<file path="src/rtl/loader_pkg.sv">
// rtl/loader_pkg.sv - shared state encoding and limits for the instruction loader
package loader_pkg;

  localparam int LOADER_MAX_WORDS = 128;

  typedef enum logic [2:0] {
    IDLE  = 3'd0,
    LEN   = 3'd1,
    HI    = 3'd2,
    LO    = 3'd3,
    WRITE = 3'd4,
    CSUM  = 3'd5,
    DONE  = 3'd6,
    ERR   = 3'd7
  } LoaderState;

endpackage

</file>
<file path="src/rtl/loader_csum.sv">
// rtl/loader_csum.sv - byte-wise XOR accumulator for the optional program checksum
module loader_csum (
  input  logic       clk_i,
  input  logic       rst_i,
  input  logic       clr_i,
  input  logic       acc_en_i,
  input  logic [7:0] byte_i,
  output logic [7:0] sum_o
);

  logic [7:0] sum_q;

  // Clear takes priority so a fresh load never inherits the previous sum
  always_ff @(posedge clk_i or posedge rst_i) begin
    if (rst_i) begin
      sum_q <= 8'h00;
    end else if (clr_i) begin
      sum_q <= 8'h00;
    end else if (acc_en_i) begin
      sum_q <= sum_q ^ byte_i;
    end
  end

  assign sum_o = sum_q;

endmodule

</file>
<file path="src/rtl/inst_loader.sv">
// rtl/inst_loader.sv - byte-stream program loader for the 128x16 instruction memory; optional trailing checksum under INST_LOADER_CHECKSUM_EN
module inst_loader
  import loader_pkg::*;
#(
  parameter int DEPTH = LOADER_MAX_WORDS,
  parameter int AW    = 7,
  parameter int DW    = 16
) (
  input  logic          Clk,
  input  logic          Reset,
  input  logic          Start,
  input  logic          In_Valid,
  input  logic [7:0]    In_Data,
  output logic          In_Ready,
  output logic          Wr_En,
  output logic [AW-1:0] Wr_Addr,
  output logic [DW-1:0] Wr_Data,
  output logic          Busy,
  output logic          Done,
  output logic          Error,
  output logic          Hold_CPU,
  output logic [7:0]    Word_Count
);

  // Largest legal length byte, widened so DEPTH=256 would still compare correctly
  localparam logic [8:0] MAX_LEN = 9'(DEPTH);

  LoaderState    state_q, state_d;
  logic [7:0]    len_q, len_d;
  logic [7:0]    hi_q, hi_d;
  logic [7:0]    lo_q, lo_d;
  logic [AW-1:0] addr_q, addr_d;
  logic [7:0]    cnt_q, cnt_d;
  logic          accepted;
  logic          start_ok;
  logic          len_legal;

  assign accepted  = In_Valid & In_Ready;
  // Start only matters when no load is running; mid-load pulses are dropped
  assign start_ok  = Start & ((state_q == IDLE) | (state_q == DONE) | (state_q == ERR));
  assign len_legal = (In_Data != 8'h00) && ({1'b0, In_Data} <= MAX_LEN);

`ifdef INST_LOADER_CHECKSUM_EN
  logic       csum_clr;
  logic       csum_acc;
  logic [7:0] csum_val;

  // Only data bytes feed the checksum; the length byte is excluded
  assign csum_clr = start_ok;
  assign csum_acc = accepted & ((state_q == HI) | (state_q == LO));

  loader_csum u_csum (
    .clk_i    (Clk),
    .rst_i    (Reset),
    .clr_i    (csum_clr),
    .acc_en_i (csum_acc),
    .byte_i   (In_Data),
    .sum_o    (csum_val)
  );
`endif

  // Next-state logic: walk length, hi/lo byte pairs, write, optional checksum
  always_comb begin
    state_d = state_q;
    len_d   = len_q;
    hi_d    = hi_q;
    lo_d    = lo_q;
    addr_d  = addr_q;
    cnt_d   = cnt_q;
    case (state_q)
      IDLE, DONE, ERR: begin
        if (start_ok) begin
          state_d = LEN;
          addr_d  = '0;
          cnt_d   = 8'h00;
        end
      end
      LEN: begin
        if (accepted) begin
          if (len_legal) begin
            len_d   = In_Data;
            state_d = HI;
          end else begin
            state_d = ERR;
          end
        end
      end
      HI: begin
        if (accepted) begin
          hi_d    = In_Data;
          state_d = LO;
        end
      end
      LO: begin
        if (accepted) begin
          lo_d    = In_Data;
          state_d = WRITE;
        end
      end
      WRITE: begin
        addr_d = addr_q + 1'b1;
        cnt_d  = cnt_q + 8'd1;
        if (cnt_d < len_q) begin
          state_d = HI;
        end else begin
`ifdef INST_LOADER_CHECKSUM_EN
          state_d = CSUM;
`else
          state_d = DONE;
`endif
        end
      end
`ifdef INST_LOADER_CHECKSUM_EN
      CSUM: begin
        if (accepted) begin
          state_d = (In_Data == csum_val) ? DONE : ERR;
        end
      end
`endif
      default: state_d = IDLE;
    endcase
  end

  // State and datapath registers; reset returns the CPU to held-in-reset
  always_ff @(posedge Clk or posedge Reset) begin
    if (Reset) begin
      state_q <= IDLE;
      len_q   <= 8'h00;
      hi_q    <= 8'h00;
      lo_q    <= 8'h00;
      addr_q  <= '0;
      cnt_q   <= 8'h00;
    end else begin
      state_q <= state_d;
      len_q   <= len_d;
      hi_q    <= hi_d;
      lo_q    <= lo_d;
      addr_q  <= addr_d;
      cnt_q   <= cnt_d;
    end
  end

  // Outputs are pure decodes of registered state, so reset drops them at once
  assign In_Ready   = (state_q == LEN) | (state_q == HI) | (state_q == LO) | (state_q == CSUM);
  assign Busy       = (state_q == LEN) | (state_q == HI) | (state_q == LO) |
                      (state_q == WRITE) | (state_q == CSUM);
  assign Wr_En      = (state_q == WRITE);
  assign Wr_Addr    = addr_q;
  assign Wr_Data    = DW'({hi_q, lo_q});
  assign Done       = (state_q == DONE);
  assign Error      = (state_q == ERR);
  assign Hold_CPU   = (state_q != DONE);
  assign Word_Count = cnt_q;

endmodule

</file>
<file path="config.mk">
export PLATFORM = asap7
export DESIGN_NAME = inst_loader
export DESIGN_NICKNAME = d
export VERILOG_FILES = /design/src/rtl/loader_pkg.sv /design/src/rtl/loader_csum.sv /design/src/rtl/inst_loader.sv
export SDC_FILE = /design/constraint.sdc
export NUM_CORES = 1
export LEC_CHECK = 0
export BUFFER_PORTS_ARGS = -buffer_cell BUFx2_ASAP7_75t_R
export CAP_MARGIN = 5
export CORE_UTILIZATION = 30
export CORNER = BC
export CTS_CLUSTER_SIZE = 40
export DETAILED_ROUTE_END_ITERATION = 8
export PLACE_DENSITY = 0.5
export SKIP_CTS_REPAIR_TIMING = 1
export SYNTH_ARGS = -nofsm -noshare
export SYNTH_HDL_FRONTEND = slang
export SYNTH_SLANG_ARGS = --single-unit
</file>
<file path="constraint.sdc">
# times in ps, capacitances in fF
create_clock -name Clk -period 270 [get_ports Clk]
set_input_delay 13.5 -clock Clk [delete_from_list [all_inputs] [get_ports Clk]]
set_output_delay 13.5 -clock Clk [all_outputs]
set_load 0.5 [all_outputs]
</file>
==> results by stage, run 1 <==
Floorplan:
- The die span in y is approximately 13 um.
- The area of the core is 117.8 um^2.
- The area of the die is approximately 170 um^2.
- The number of placement rows is 40.
- The initial utilization of the core area, before any placement, comes to 0.3068.
- For this design the top-level I/O count stands at 49.
- The die outline width is 12.98 um.

Layout:
- Compared with the post-synthesis result, the final layout area differs by 25.57%.
- In the final layout, flip-flops and latches occupy ~16 um^2.
- The area of the multi-input gates is 17.06 um^2.
- In the layout the commonest cells are 67 x BUFx2_ASAP7_75t_R, 42 x DFFASRHQNx1_ASAP7_75t_R, 42 x TIEHIx1_ASAP7_75t_R, 40 x INVx1_ASAP7_75t_R, 39 x OA21x2_ASAP7_75t_R.
- Leaving out fill and tap cells, the most frequent cell in the layout is BUFx2_ASAP7_75t_R.
- The antenna cell count is 0.
- The count of filler cells inserted in the layout is 596.
- Once layout is done, the placed cells without fillers occupy 45.39 um^2.
- The final cell count without fillers is between 400 and 500.
- The layout cell share with drive strength beyond 1 is 0.3826.
- The post-layout net count is 390.

Power and ir drop:
- Of the total power, combinational logic draws 0.507.
- The maximum vdd drop is approximately 6.6 mV.
- The switching power as a share of total power is 0.3767.
- The portion of total power attributed to the clock network is 0.123.
- For this design the ratio of total power to cell area is 24370 nW/um^2.
- The net switching power is 0.4166 mW.
- The internal power is a little under 0.7 mW.
- The leakage power is 23.08 nW.
- The part of the total power dissipated in sequential elements is 0.370.

Synth:
- The async set or reset register ratio after synthesis is 1.000.
- The mapped netlist covers 36.14 um^2.
- Counting flops and latches in the post-synthesis netlist gives 42.
- The distinct cell type count after synthesis is 28.
- The predominant post-synthesis flop cell is DFFASRHQNx1_ASAP7_75t_R.
- The number of synthesis warnings is 1.
- The number of instances in the synthesized netlist is 269.
- The register area share after synthesis is 0.4405.
- In this run the mean area of a mapped cell was 0.1344 um^2.

Critical path:
- The critical path goes through OR5x2, OR3x1, AND3x1, OR3x1, OR4x1, OA222x2.
- The worst setup path is captured at a flop.
- The launching element type of the critical path is a flop.
- The largest stage delay on the critical path is 50 ps.
- The worst-path cell with the longest stage delay is OR5x2_ASAP7_75t_R.
- The required time at the endpoint of the critical path is 308 ps.
- The cell occurring most often along the worst timing path is OR3x1_ASAP7_75t_R.
- The largest fanout on the critical path is 7.
- At the worst endpoint, the arrival time is 267 ps.
- The critical path is of the reg -> reg type.

Detailed routing:
- The first detailed-routing pass took 3 iterations.
- The number of design-rule violations left by the first detailed-router iteration is 75.
- The detailed-route vias per instance is 6.028.
- Summed over all layers, the routed wires come to around 760 um.
- The residual antenna-violating net count after detailed routing is 0.
- The DRC violations left is 0.
- Dividing the detail-routed wire length by the instance count gives 1.664 um.
- The total number of vias is 2767.

Timing:
- The final number of max-transition violations came to 0.
- In this run the tightest slew margin relative to its limit is 0.6741.
- The worst slack on hold paths is -1.968 ps.
- Of the available clock period, the critical path in the final layout requires 0.8457.
- The time the worst path needs with I/O delays and setup is ~230 ps.
- Setup repair after global routing left no endpoint under its margin.
- For this run, the top clock speed supported by timing is 4380 MHz.
- In the final timing run, aggregate negative setup slack is 0 ps.
- The slew of the pin with the lowest slew margin is 104.3 ps.
- The total setup violations reported at the end of the flow is 0.
- The final hold violation count is 8.
- Once routing completed, OpenROAD measured the worst setup slack at approximately 42 ps.
- Across the routed clock network, the largest skew measured is 3.428 ps.

Global route:
- The total congestion overflow is 0.
- The first global-routing pass estimated ~1.2 mm of wire.
- The largest net degree at the start of global routing is 43.
- The number of global-route vias before repair is between 2000 and 2500.
- Across every metal layer, demand over resource in global routing totals 0.05385.

Place:
- The count of input and output buffers is between 40 and 50.
- Prior to clock tree synthesis, the placed netlist has a worst setup slack of 46.09 ps.
- The congestion estimate from routability-driven global placement came to 0.5229.
- The number of cells after detailed placement is roughly 430.
- The HPWL after detailed placement is 533.4 um.
- The placed instances occupy a cell area of 43.33 um^2.

Worst hold path:
- The tightest min-delay check is of the in -> async type.

Clocking:
- The cell at the root of the clock tree is BUFx4_ASAP7_75t_R.
- The clock transition at the registers of the reported paths is 20 ps.
- No sink is reached through more buffers than the 2 on the longest clock path.
- The H-tree was split into 2 levels.
- The number of clock buffers added by TritonCTS is 5.
- The number of sinks handled by clock tree synthesis is 42.
- The clock insertion delay at the later pin of the skew report is 43 ps.
- The clock tree from TritonCTS is built.

Outcome:
- The final reports fail on hold timing.
- The run finished, with violations left.

Flow run:
- The number of maximum-capacitance violations is 0.
[registers in the layout, summed over array words and instances, names as in the netlist]
signal and cells:
state_q 3, Word_Count 8, len_q 8, Wr_Addr 7, lo_q 8, hi_q 8
[Yosys cell counts (2+ instances only)]
cell type / n / area [um^2]
AND4x1_ASAP7_75t_R: 3 / 0.3062
BUFx6f_ASAP7_75t_R: 3 / 0.4374
OR2x2_ASAP7_75t_R: 5 / 0.4374
OR3x1_ASAP7_75t_R: 15 / 1.312
NAND2x1_ASAP7_75t_R: 36 / 3.149
OA211x2_ASAP7_75t_R: 6 / 0.6998
DFFASRHQNx1_ASAP7_75t_R: 42 / 15.92
XOR2x2_ASAP7_75t_R: 2 / 0.3208
AND3x1_ASAP7_75t_R: 11 / 0.9623
OR4x1_ASAP7_75t_R: 4 / 0.4082
OAI21x1_ASAP7_75t_R: 9 / 1.050
AOI21x1_ASAP7_75t_R: 2 / 0.2333
AO21x1_ASAP7_75t_R: 15 / 1.312
OA21x2_ASAP7_75t_R: 39 / 3.980
XNOR2x2_ASAP7_75t_R: 2 / 0.3208
OA22x2_ASAP7_75t_R: 2 / 0.2916
AO32x1_ASAP7_75t_R: 4 / 0.4666
NOR2x1_ASAP7_75t_R: 7 / 0.6124
INVx1_ASAP7_75t_R: 40 / 1.750
AOI211x1_ASAP7_75t_R: 3 / 0.5249
BUFx2_ASAP7_75t_R: 12 / 0.8748
[logic make-up (layout without fill, tap and decap cells)]
logic type | Yosys count | in the layout | synth area share
DFF | 42 | 42 | 0.4405
adders and majority gates | 1 | 1 | 0.003630
other | 1 | 42 | 0.001210
xor gates and xnor gates | 4 | 4 | 0.01775
buffers and inverters | 56 | 125 | 0.08633
AOI/OAI and AO/OA | 82 | 82 | 0.2457
and+or+nand+nor | 83 | 83 | 0.2049
[final timing paths]
check,start,slack [ps],cells past startpoint,to
max,Word_Count[3],42,6,state_q[2]
min,Reset,-2,3,lo_q[0]
max reg2reg,Word_Count[3],42,6,state_q[2]
min reg2reg,hi_q[0],49,2,hi_q[0]
max in group asynchronous,Reset,244,3,Word_Count[5]
min in group Clk,Start,1,3,state_q[1]
[power by group through the flow]
| stage | registers [mW] | clock network (mW) | logic (mW) |
|---|---|---|---|
| final | 0.409 | 0.136 | 0.561 |
| after global routing | 0.416 | 0.144 | 0.591 |
| after CTS | 0.410 | 0.140 | 0.560 |
| after detailed placement | 0.415 | 0 | 0.559 |
| after global placement | 0.415 | 0 | 0.556 |
| after floorplan | 0.401 | 0 | 0.457 |
[critical path, delay by kind of cell (launching register included)]
family / cells / cell delay, ps
AND/OR/NAND/NOR: 5 / 155
flip-flops: 1 / 47
AO/OA/AOI/OAI: 1 / 21
[per-layer routing]
layer,GRT usage,routed length (um),share of wire,vias to the layer above
M7,0,0,0,-
M1,-,-,-,1075
M5,0.01087,15,0.020,0
M6,0,0,0,0
M4,0.02393,65,0.085,22
M3,0.1034,355,0.46,113
M2,0.1265,328,0.43,1557
[layout make-up]
class	count	area share
clock inverter	2	0.003534
tap	80	0.05140
timing repair buffer	76	0.1253
multi-input combinational	170	0.3758
tie	42	0.04048
inverter	41	0.03983
sequential	42	0.3508
clock buffer	6	0.01285
[metrics by stage]
step / hold WS (ps) / total power [mW] / utilization
after floorplan: 18.38 / 0.8578 / -
after global placement: 33.80 / 0.9713 / 0.3678
after detailed placement: 33.94 / 0.9736 / 0.3678
after CTS: -14.59 / 1.110 / 0.3741
after global routing: 1.065 / 1.151 / 0.3853
final: -1.968 / 1.106 / 0.3853
No activity file was read; power rests on OpenSTA's default activity.
==> inputs of run 2 (changes only) <==
==> constraint.sdc (replaced) <==
# times in ps, capacitances in fF
create_clock -name Clk -period 228 [get_ports Clk]
set_input_delay 11.4 -clock Clk [delete_from_list [all_inputs] [get_ports Clk]]
set_output_delay 11.4 -clock Clk [all_outputs]
set_load 0.5 [all_outputs]
==> results by stage, run 2 (synthesis gave the netlist of run 1 again) <==
Outcome:
- The run finished with clean final reports.

Clocking:
- The maximum count of clock buffers along a single path is 2 (unchanged).
- The number of sinks handled by clock tree synthesis is 42 (unchanged).
- TritonCTS built the clock tree.
- The number of H-tree levels is 2 (unchanged).
- The clock insertion delay at the later pin of the skew report came to 44 ps (about the same).
- The total CTS buffers came to 5 (unchanged).
- The cell at the root of the clock tree is BUFx4_ASAP7_75t_R.
- The clock transition at the registers of the reported paths is 23 ps (+3 ps).

Global route:
- M2 is the most crowded layer.
- The first-pass GRT wire length came to 1.207 mm (+3.7%).
- The total congestion overflow was 0 (unchanged).
- The global routing M2 resource utilization is 0.1325 (+0.005984).
- The largest net degree at the start of global routing is 43 (unchanged).
- The M4 usage in global routing is 0.02513 (+0.001196).
- The all-layer global routing usage is 0.05572 (+0.001870).
- The number of global-route vias before repair is 2543 (+4.9%).
- The global-route track usage on M3 is 0.1047 (+0.001284).

Detailed routing:
- The final routed wirelength across all metal layers is 769 um (+0.65%).
- The number of design-rule violations left by the first detailed-router iteration is 43 (-43%).
- The residual antenna-violating net count after detailed routing is 0 (unchanged).
- The post-detailed-route wirelength per cell came to 1.654 um (-0.64%).
- The length of the first detailed-routing pass in iterations was 2 (-1).
- The total number of vias was 2786 (+0.69%).
- The detailed-route vias per instance is 5.991 (-0.61%).
- The DRC violations left is 0 (unchanged).

Critical path:
- The required time at the endpoint of the critical path is 259 ps (-50 ps).
- The worst setup path is captured at a flop.
- The largest fanout on the critical path was 9 (+2).
- The worst setup path is of the reg -> reg kind.
- The arrival time at the worst endpoint is 242 ps (-24 ps).
- The largest stage delay on the critical path is 45 ps (-5 ps).
- Among all stages on the critical path, the largest delay is contributed by DFFASRHQNx1_ASAP7_75t_R.
- The launching element type of the critical path is a flop.
- Walking the worst path, the cells encountered are BUFx3, OR4x1, NAND2x1, AND4x1, OA22x2, OA211x2, OA222x2.

Timing:
- The upper clock frequency limit is 4729 MHz (+8.0%).
- The final number of max-transition violations is 0 (unchanged).
- The final hold violation count is 0 (-8).
- The portion of the clock cycle consumed by the worst path in the final layout was 0.9275 (+0.08184).
- The worst slack on hold paths is 0.8287 ps (+2.797 ps).
- Setup repair after global routing left no endpoint under its margin.
- The time the worst path needs with I/O delays and setup came to 211.5 ps (-16.86 ps).
- The final total negative setup slack was 0 ps (unchanged).
- The maximum clock skew at final layout is 3.053 ps (-0.3749 ps).
- The slew of the pin with the lowest slew margin is 108.0 ps (+3.673 ps).
- The worst max-slew margin expressed relative to the limit is 0.6626 (-0.01148).
- The slack of the critical path is 16.53 ps (-25.14 ps).
- The total setup violations reported at the end of the flow is 0 (unchanged).

Layout:
- The share of the core filled with cells in the final layout is 0.3925 (+0.007178).
- Relative to the synthesized area, the layout overhead comes to 27.91%.
- The library cells used most frequently in the layout, excluding fill and tap cells, are 66 x BUFx2_ASAP7_75t_R, 42 x DFFASRHQNx1_ASAP7_75t_R, 42 x TIEHIx1_ASAP7_75t_R, 40 x INVx1_ASAP7_75t_R, 39 x OA21x2_ASAP7_75t_R.
- Leaving out fill and tap cells, the most frequent cell in the layout is BUFx2_ASAP7_75t_R.
- The post-layout net count came to 396 (+1.5%).
- The final cell count without fillers is 465 (+1.3%).
- The layout cell share with drive strength beyond 1 is 0.3922 (+0.009622).
- The count of filler cells inserted in the layout is 620 (+4.0%).
- The summed area of non-filler cells in the final layout was 46.23 um^2 (+1.9%).
- The antenna cell count is 0 (unchanged).

Power and ir drop:
- The total power after layout came to 1.340 mW (+21%).
- The power per unit of standard cell area was 28990 nW/um^2 (+19%).
- The leakage power came to 23.94 nW (+3.7%).
- The maximum vdd drop was 8.545 mV (+30%).

Floorplan:
- The die span in y came to 12.98 um (unchanged).
- The area of the die is 168.4 um^2 (unchanged).
- The number of placement rows is 40 (unchanged).
- The count of pins on the block boundary is 49 (unchanged).
- The initial cell density of the core is 0.3068 (unchanged).
- The die outline width came to 12.98 um (unchanged).
- The area of the core is 117.8 um^2 (unchanged).

Place:
- The placer's final routability congestion estimate came to 0.5416 (+3.6%).
- The number of cells after detailed placement is 439 (+1.4%).
- The area after detailed placement is 43.86 um^2 (+1.2%).
- The detailed placer's ending HPWL is 553.9 um (+3.8%).
- The worst setup timing slack at the placement stage is 21.39 ps (-24.70 ps).
- The count of input and output buffers is 48 (unchanged).

Flow run:
- The number of maximum-capacitance violations is 0 (unchanged).

Worst hold path:
- The path class of the lowest-slack min-delay path is in -> async.
## run 2: cell count changes in the layout (fill, tap and decap cells not counted), sizes merged
cell	previous run	this run
CKINVDC	0	1
BUF	82	87
## run 2: final timing paths
| kind | from | end | slack (ps) | depth (start not counted) |
|---|---|---|---|---|
| max | Word_Count[0] | state_q[2] | 17 | 7 |
| min | Reset | lo_q[1] | 0.8 | 4 |
| min in group Clk | In_Valid | state_q[2] | 5 | 4 |
| min reg2reg | hi_q[7] | hi_q[7] | 49 | 2 |
| max in group asynchronous | Reset | Wr_Addr[3] | 193 | 4 |
| max reg2reg | Word_Count[0] | state_q[2] | 17 | 7 |
## run 2: area by class of cell
type,instances,area (um^2),share of cell area
multi-input combinational,170,17.06,0.3690
sequential,42,15.92,0.3444
timing repair buffer,82,6.211,0.1343
tap,80,2.333,0.05046
tie,42,1.837,0.03974
inverter,41,1.808,0.03910
clock inverter,3,0.5540,0.01198
clock buffer,5,0.5103,0.01104
## run 2: worst max-delay path, delay by kind of cell, from the launching register on
kind	cells	cell delay (ps)
AOI/OAI and AO/OA	3	60
buffers and inverters	1	22
DFF	1	45
and+or+nand+nor	3	71
## run 2: report_power, final
part	total, mW	leakage [nW]	internal (mW)	switching, mW
clock network	0.179	0.659	0.0659	0.113
registers	0.482	4.86	0.389	0.0932
logic	0.679	18.4	0.372	0.307
total	1.34	23.9	0.827	0.513
## run 2: per-layer routing
metal	wire (um)	up-vias
M4	66	19
M7	0	-
M6	0	0
M3	350	132
M1	-	1087
M2	336	1548
M5	15	0
==> inputs of run 3 (changes only) <==
--- a/config.mk
+++ b/config.mk
@@ -6,12 +6,12 @@
 export NUM_CORES = 1
 export LEC_CHECK = 0
 export BUFFER_PORTS_ARGS = -buffer_cell BUFx2_ASAP7_75t_R
-export CAP_MARGIN = 5
-export CORE_UTILIZATION = 30
+export CAP_MARGIN = 30
+export CORE_UTILIZATION = 31
 export CORNER = BC
 export CTS_CLUSTER_SIZE = 40
 export DETAILED_ROUTE_END_ITERATION = 8
-export PLACE_DENSITY = 0.5
+export PLACE_DENSITY = 0.51
 export SKIP_CTS_REPAIR_TIMING = 1
 export SYNTH_ARGS = -nofsm -noshare
 export SYNTH_HDL_FRONTEND = slang
==> results by stage, run 3 (synthesis gave the netlist of run 1 again) <==
Outcome:
- The flow ran to the end, and the final reports show no timing, DRC or antenna violations.

Layout:
- The final cell count without fillers is 462 (-0.65%).
- The share of the core filled with cells in the final layout was 0.4050 (+0.01252).
- The library cell used most frequently in the layout, excluding fill and tap cells, is BUFx2_ASAP7_75t_R.
- The antenna cell count is 0 (unchanged).
- The area of the multi-input gates came to 17.06 um^2 (unchanged).
- The summed area of non-filler cells in the final layout was 45.82 um^2 (-0.88%).
- The layout cell share with drive strength beyond 1 is 0.3906 (-0.001583).
- The total area of sequential cells came to 15.92 um^2 (unchanged).
- The count of filler cells inserted in the layout is 593 (-4.4%).
- The relative area change from synthesis to final layout is 26.78%.
- Leaving out fill and tap cells, the most frequent cells in the layout are 66 x BUFx2_ASAP7_75t_R, 42 x DFFASRHQNx1_ASAP7_75t_R, 42 x TIEHIx1_ASAP7_75t_R, 40 x INVx1_ASAP7_75t_R, 39 x OA21x2_ASAP7_75t_R.
- The post-layout net count is 395 (-0.25%).

Detailed routing:
- The DRC violations left is 0 (unchanged).
- The number of design-rule violations left by the first detailed-router iteration is 51 (+19%).
- The M4 routed wirelength is 56 um (-15%).
- The length of the first detailed-routing pass in iterations is 4 (+2).
- The detailed-route vias per instance is 5.991 (about the same).
- The total number of vias came to 2768 (-0.65%).
- The final routed wirelength across all metal layers is 739 um (-3.9%).
- The detailed router used layers up to and including M5.
- The post-detailed-route wirelength per cell is 1.600 um (-3.3%).
- The residual antenna-violating net count after detailed routing is 0 (unchanged).
- The total M3 wirelength after detailed routing is 339 um (-3.1%).
- The routed length on M2 came to 323 um (-3.9%).

Timing:
- The worst max-slew margin expressed relative to the limit is 0.6760 (+0.01345).
- Setup repair after global routing left no endpoint under its margin.
- The worst slack on hold paths was 1.652 ps (+0.8236 ps).
- The portion of the clock cycle consumed by the worst path in the final layout is 0.9622 (+0.03473).
- The slack of the critical path is 8.610 ps (-7.919 ps).
- The upper clock frequency limit came to 4558 MHz (-3.6%).
- The final number of max-transition violations is 0 (unchanged).
- The maximum clock skew at final layout is 2.983 ps (-0.07008 ps).
- The time the worst path needs with I/O delays and setup is 219.4 ps (+7.919 ps).
- The final hold violation count is 0 (unchanged).
- The final total negative setup slack is 0 ps (unchanged).
- The slew of the pin with the lowest slew margin was 103.7 ps (-4.304 ps).
- The total setup violations reported at the end of the flow is 0 (unchanged).

Critical path:
- The count of cells along the worst register-to-register path was 6 (-1).
- The origin of the worst setup path is Word_Count[3].
- The source of the worst register-to-register timing path is Word_Count[3].
- The launching element type of the critical path is a flop.
- The arrival time at the worst endpoint is 259 ps (+17 ps).
- The cell depth of the worst setup path came to 6 (-1).
- The cell occurring most often along the worst timing path is OR3x1_ASAP7_75t_R.
- The destination of the critical timing path is state_q[2].
- The signal on the critical path passes through OR5x2, OR3x1, AND3x1, OR3x1, OR4x1, OA222x2.
- The kind of cell with the highest combined delay along the critical path is simple AND/OR/NAND/NOR gates.
- The worst-path cell with the longest stage delay is DFFASRHQNx1_ASAP7_75t_R.
- STA classifies the critical path endpoint as a flop.
- The largest stage delay on the critical path was 48 ps (+3 ps).
- The setup slack on the worst flop-to-flop path came to 9 ps (-8 ps).
- The largest fanout on the critical path came to 7 (-2).
- The endpoint identified for the worst register-to-register timing path is state_q[2].
- The required time at the endpoint of the critical path was 268 ps (+9 ps).
- By startpoint and endpoint, the worst setup path is classified as reg -> reg.
- The combined buffer and inverter count along the critical path was 0 (-1).

Place:
- The number of cells after detailed placement is 436 (-0.68%).
- The area after detailed placement is 43.71 um^2 (-0.33%).
- The worst setup timing slack at the placement stage is 12.90 ps (-8.490 ps).
- The detailed placer's ending HPWL is 535.1 um (-3.4%).
- The count of input and output buffers came to 48 (unchanged).
- The placer's final routability congestion estimate was 0.5431 (+0.28%).

Worst hold path:
- The min-delay analysis places its worst path in the category in -> async.

Clocking:
- The cell at the root of the clock tree is BUFx4_ASAP7_75t_R.
- The clock transition at the registers of the reported paths is 22 ps (about the same).
- The number of H-tree levels came to 2 (unchanged).
- The total CTS buffers is 5 (unchanged).
- The number of sinks handled by clock tree synthesis is 42 (unchanged).
- The clock tree from TritonCTS is built.
- The maximum count of clock buffers along a single path is 2 (unchanged).
- The clock insertion delay at the later pin of the skew report is 44 ps (about the same).

Global route:
- The all-layer global routing usage came to 0.05522 (-0.0005037).
- The first-pass GRT wire length is 1.167 mm (-3.3%).
- The number of global-route vias before repair is 2423 (-4.7%).
- The total congestion overflow is 0 (unchanged).
- The largest net degree at the start of global routing is 43 (unchanged).

Power and ir drop:
- The power per unit of standard cell area is 28940 nW/um^2 (-0.15%).
- The total power after layout is 1.326 mW (-1.0%).
- The leakage power is 23.73 nW (-0.87%).
- The maximum vdd drop is 9.624 mV (+13%).

Floorplan:
- The number of placement rows is 39 (-2.5%).
- The die outline width is 12.80 um (-1.4%).
- The count of pins on the block boundary was 49 (unchanged).
- The initial cell density of the core is 0.3194 (+0.01261).
- The die span in y came to 12.80 um (-1.4%).
- The area of the core is 113.2 um^2 (-3.9%).
- The area of the die is 163.8 um^2 (-2.7%).

Flow run:
- The number of maximum-capacitance violations was 0 (unchanged).
==> run 3: cell count changes in the layout (fill, tap and decap cells not counted), sizes merged <==
cell and change:
BUF -1, CKINVDC -1, INV +1
==> run 3: worst min path at each step <==
stage / start / slack (ps) / cells past startpoint / endpoint
6_report: Reset / 2 / 4 / hi_q[0]
5_1_grt: Reset / 4 / 4 / hi_q[0]
4_1_cts: In_Data[5] / -18 / 2 / lo_q[5]
3_5_place_dp: In_Data[5] / 32 / 2 / lo_q[5]
3_3_place_gp: In_Data[5] / 32 / 2 / lo_q[5]
2_1_floorplan: In_Data[4] / 16 / 1 / len_q[4]
==> run 3: final cells by class <==
class                           instances  share of cell area
Inverter                               41             0.03945
Tap cell                               78             0.04963
Clock buffer                            5             0.01114
Clock inverter                          3            0.006363
Tie cell                               42             0.04009
Multi-Input combinational cell        170              0.3723
Sequential cell                        42              0.3474
Timing Repair Buffer                   81              0.1336
==> run 3: power breakdown <==
group | switching (mW) | leakage [nW] | internal [mW] | total (mW)
registers | 0.0921 | 4.86 | 0.389 | 0.481
logic | 0.304 | 18.3 | 0.372 | 0.675
clock network | 0.107 | 0.609 | 0.0630 | 0.170
==> run 3: worst min-delay path, cell delays in order <==
cell	delay [ps]
BUFx2_ASAP7_75t_R	10
BUFx2_ASAP7_75t_R	12
INVx1_ASAP7_75t_R	5
BUFx3_ASAP7_75t_R	37
==> run 3: per-layer routing <==
metal | up-vias | global-route usage
M4 | 25 | 0.02405
M6 | 0 | 0
M7 | - | 0
M2 | 1535 | 0.1299
M5 | 0 | 0.01555
M3 | 123 | 0.1027
M1 | 1085 | -
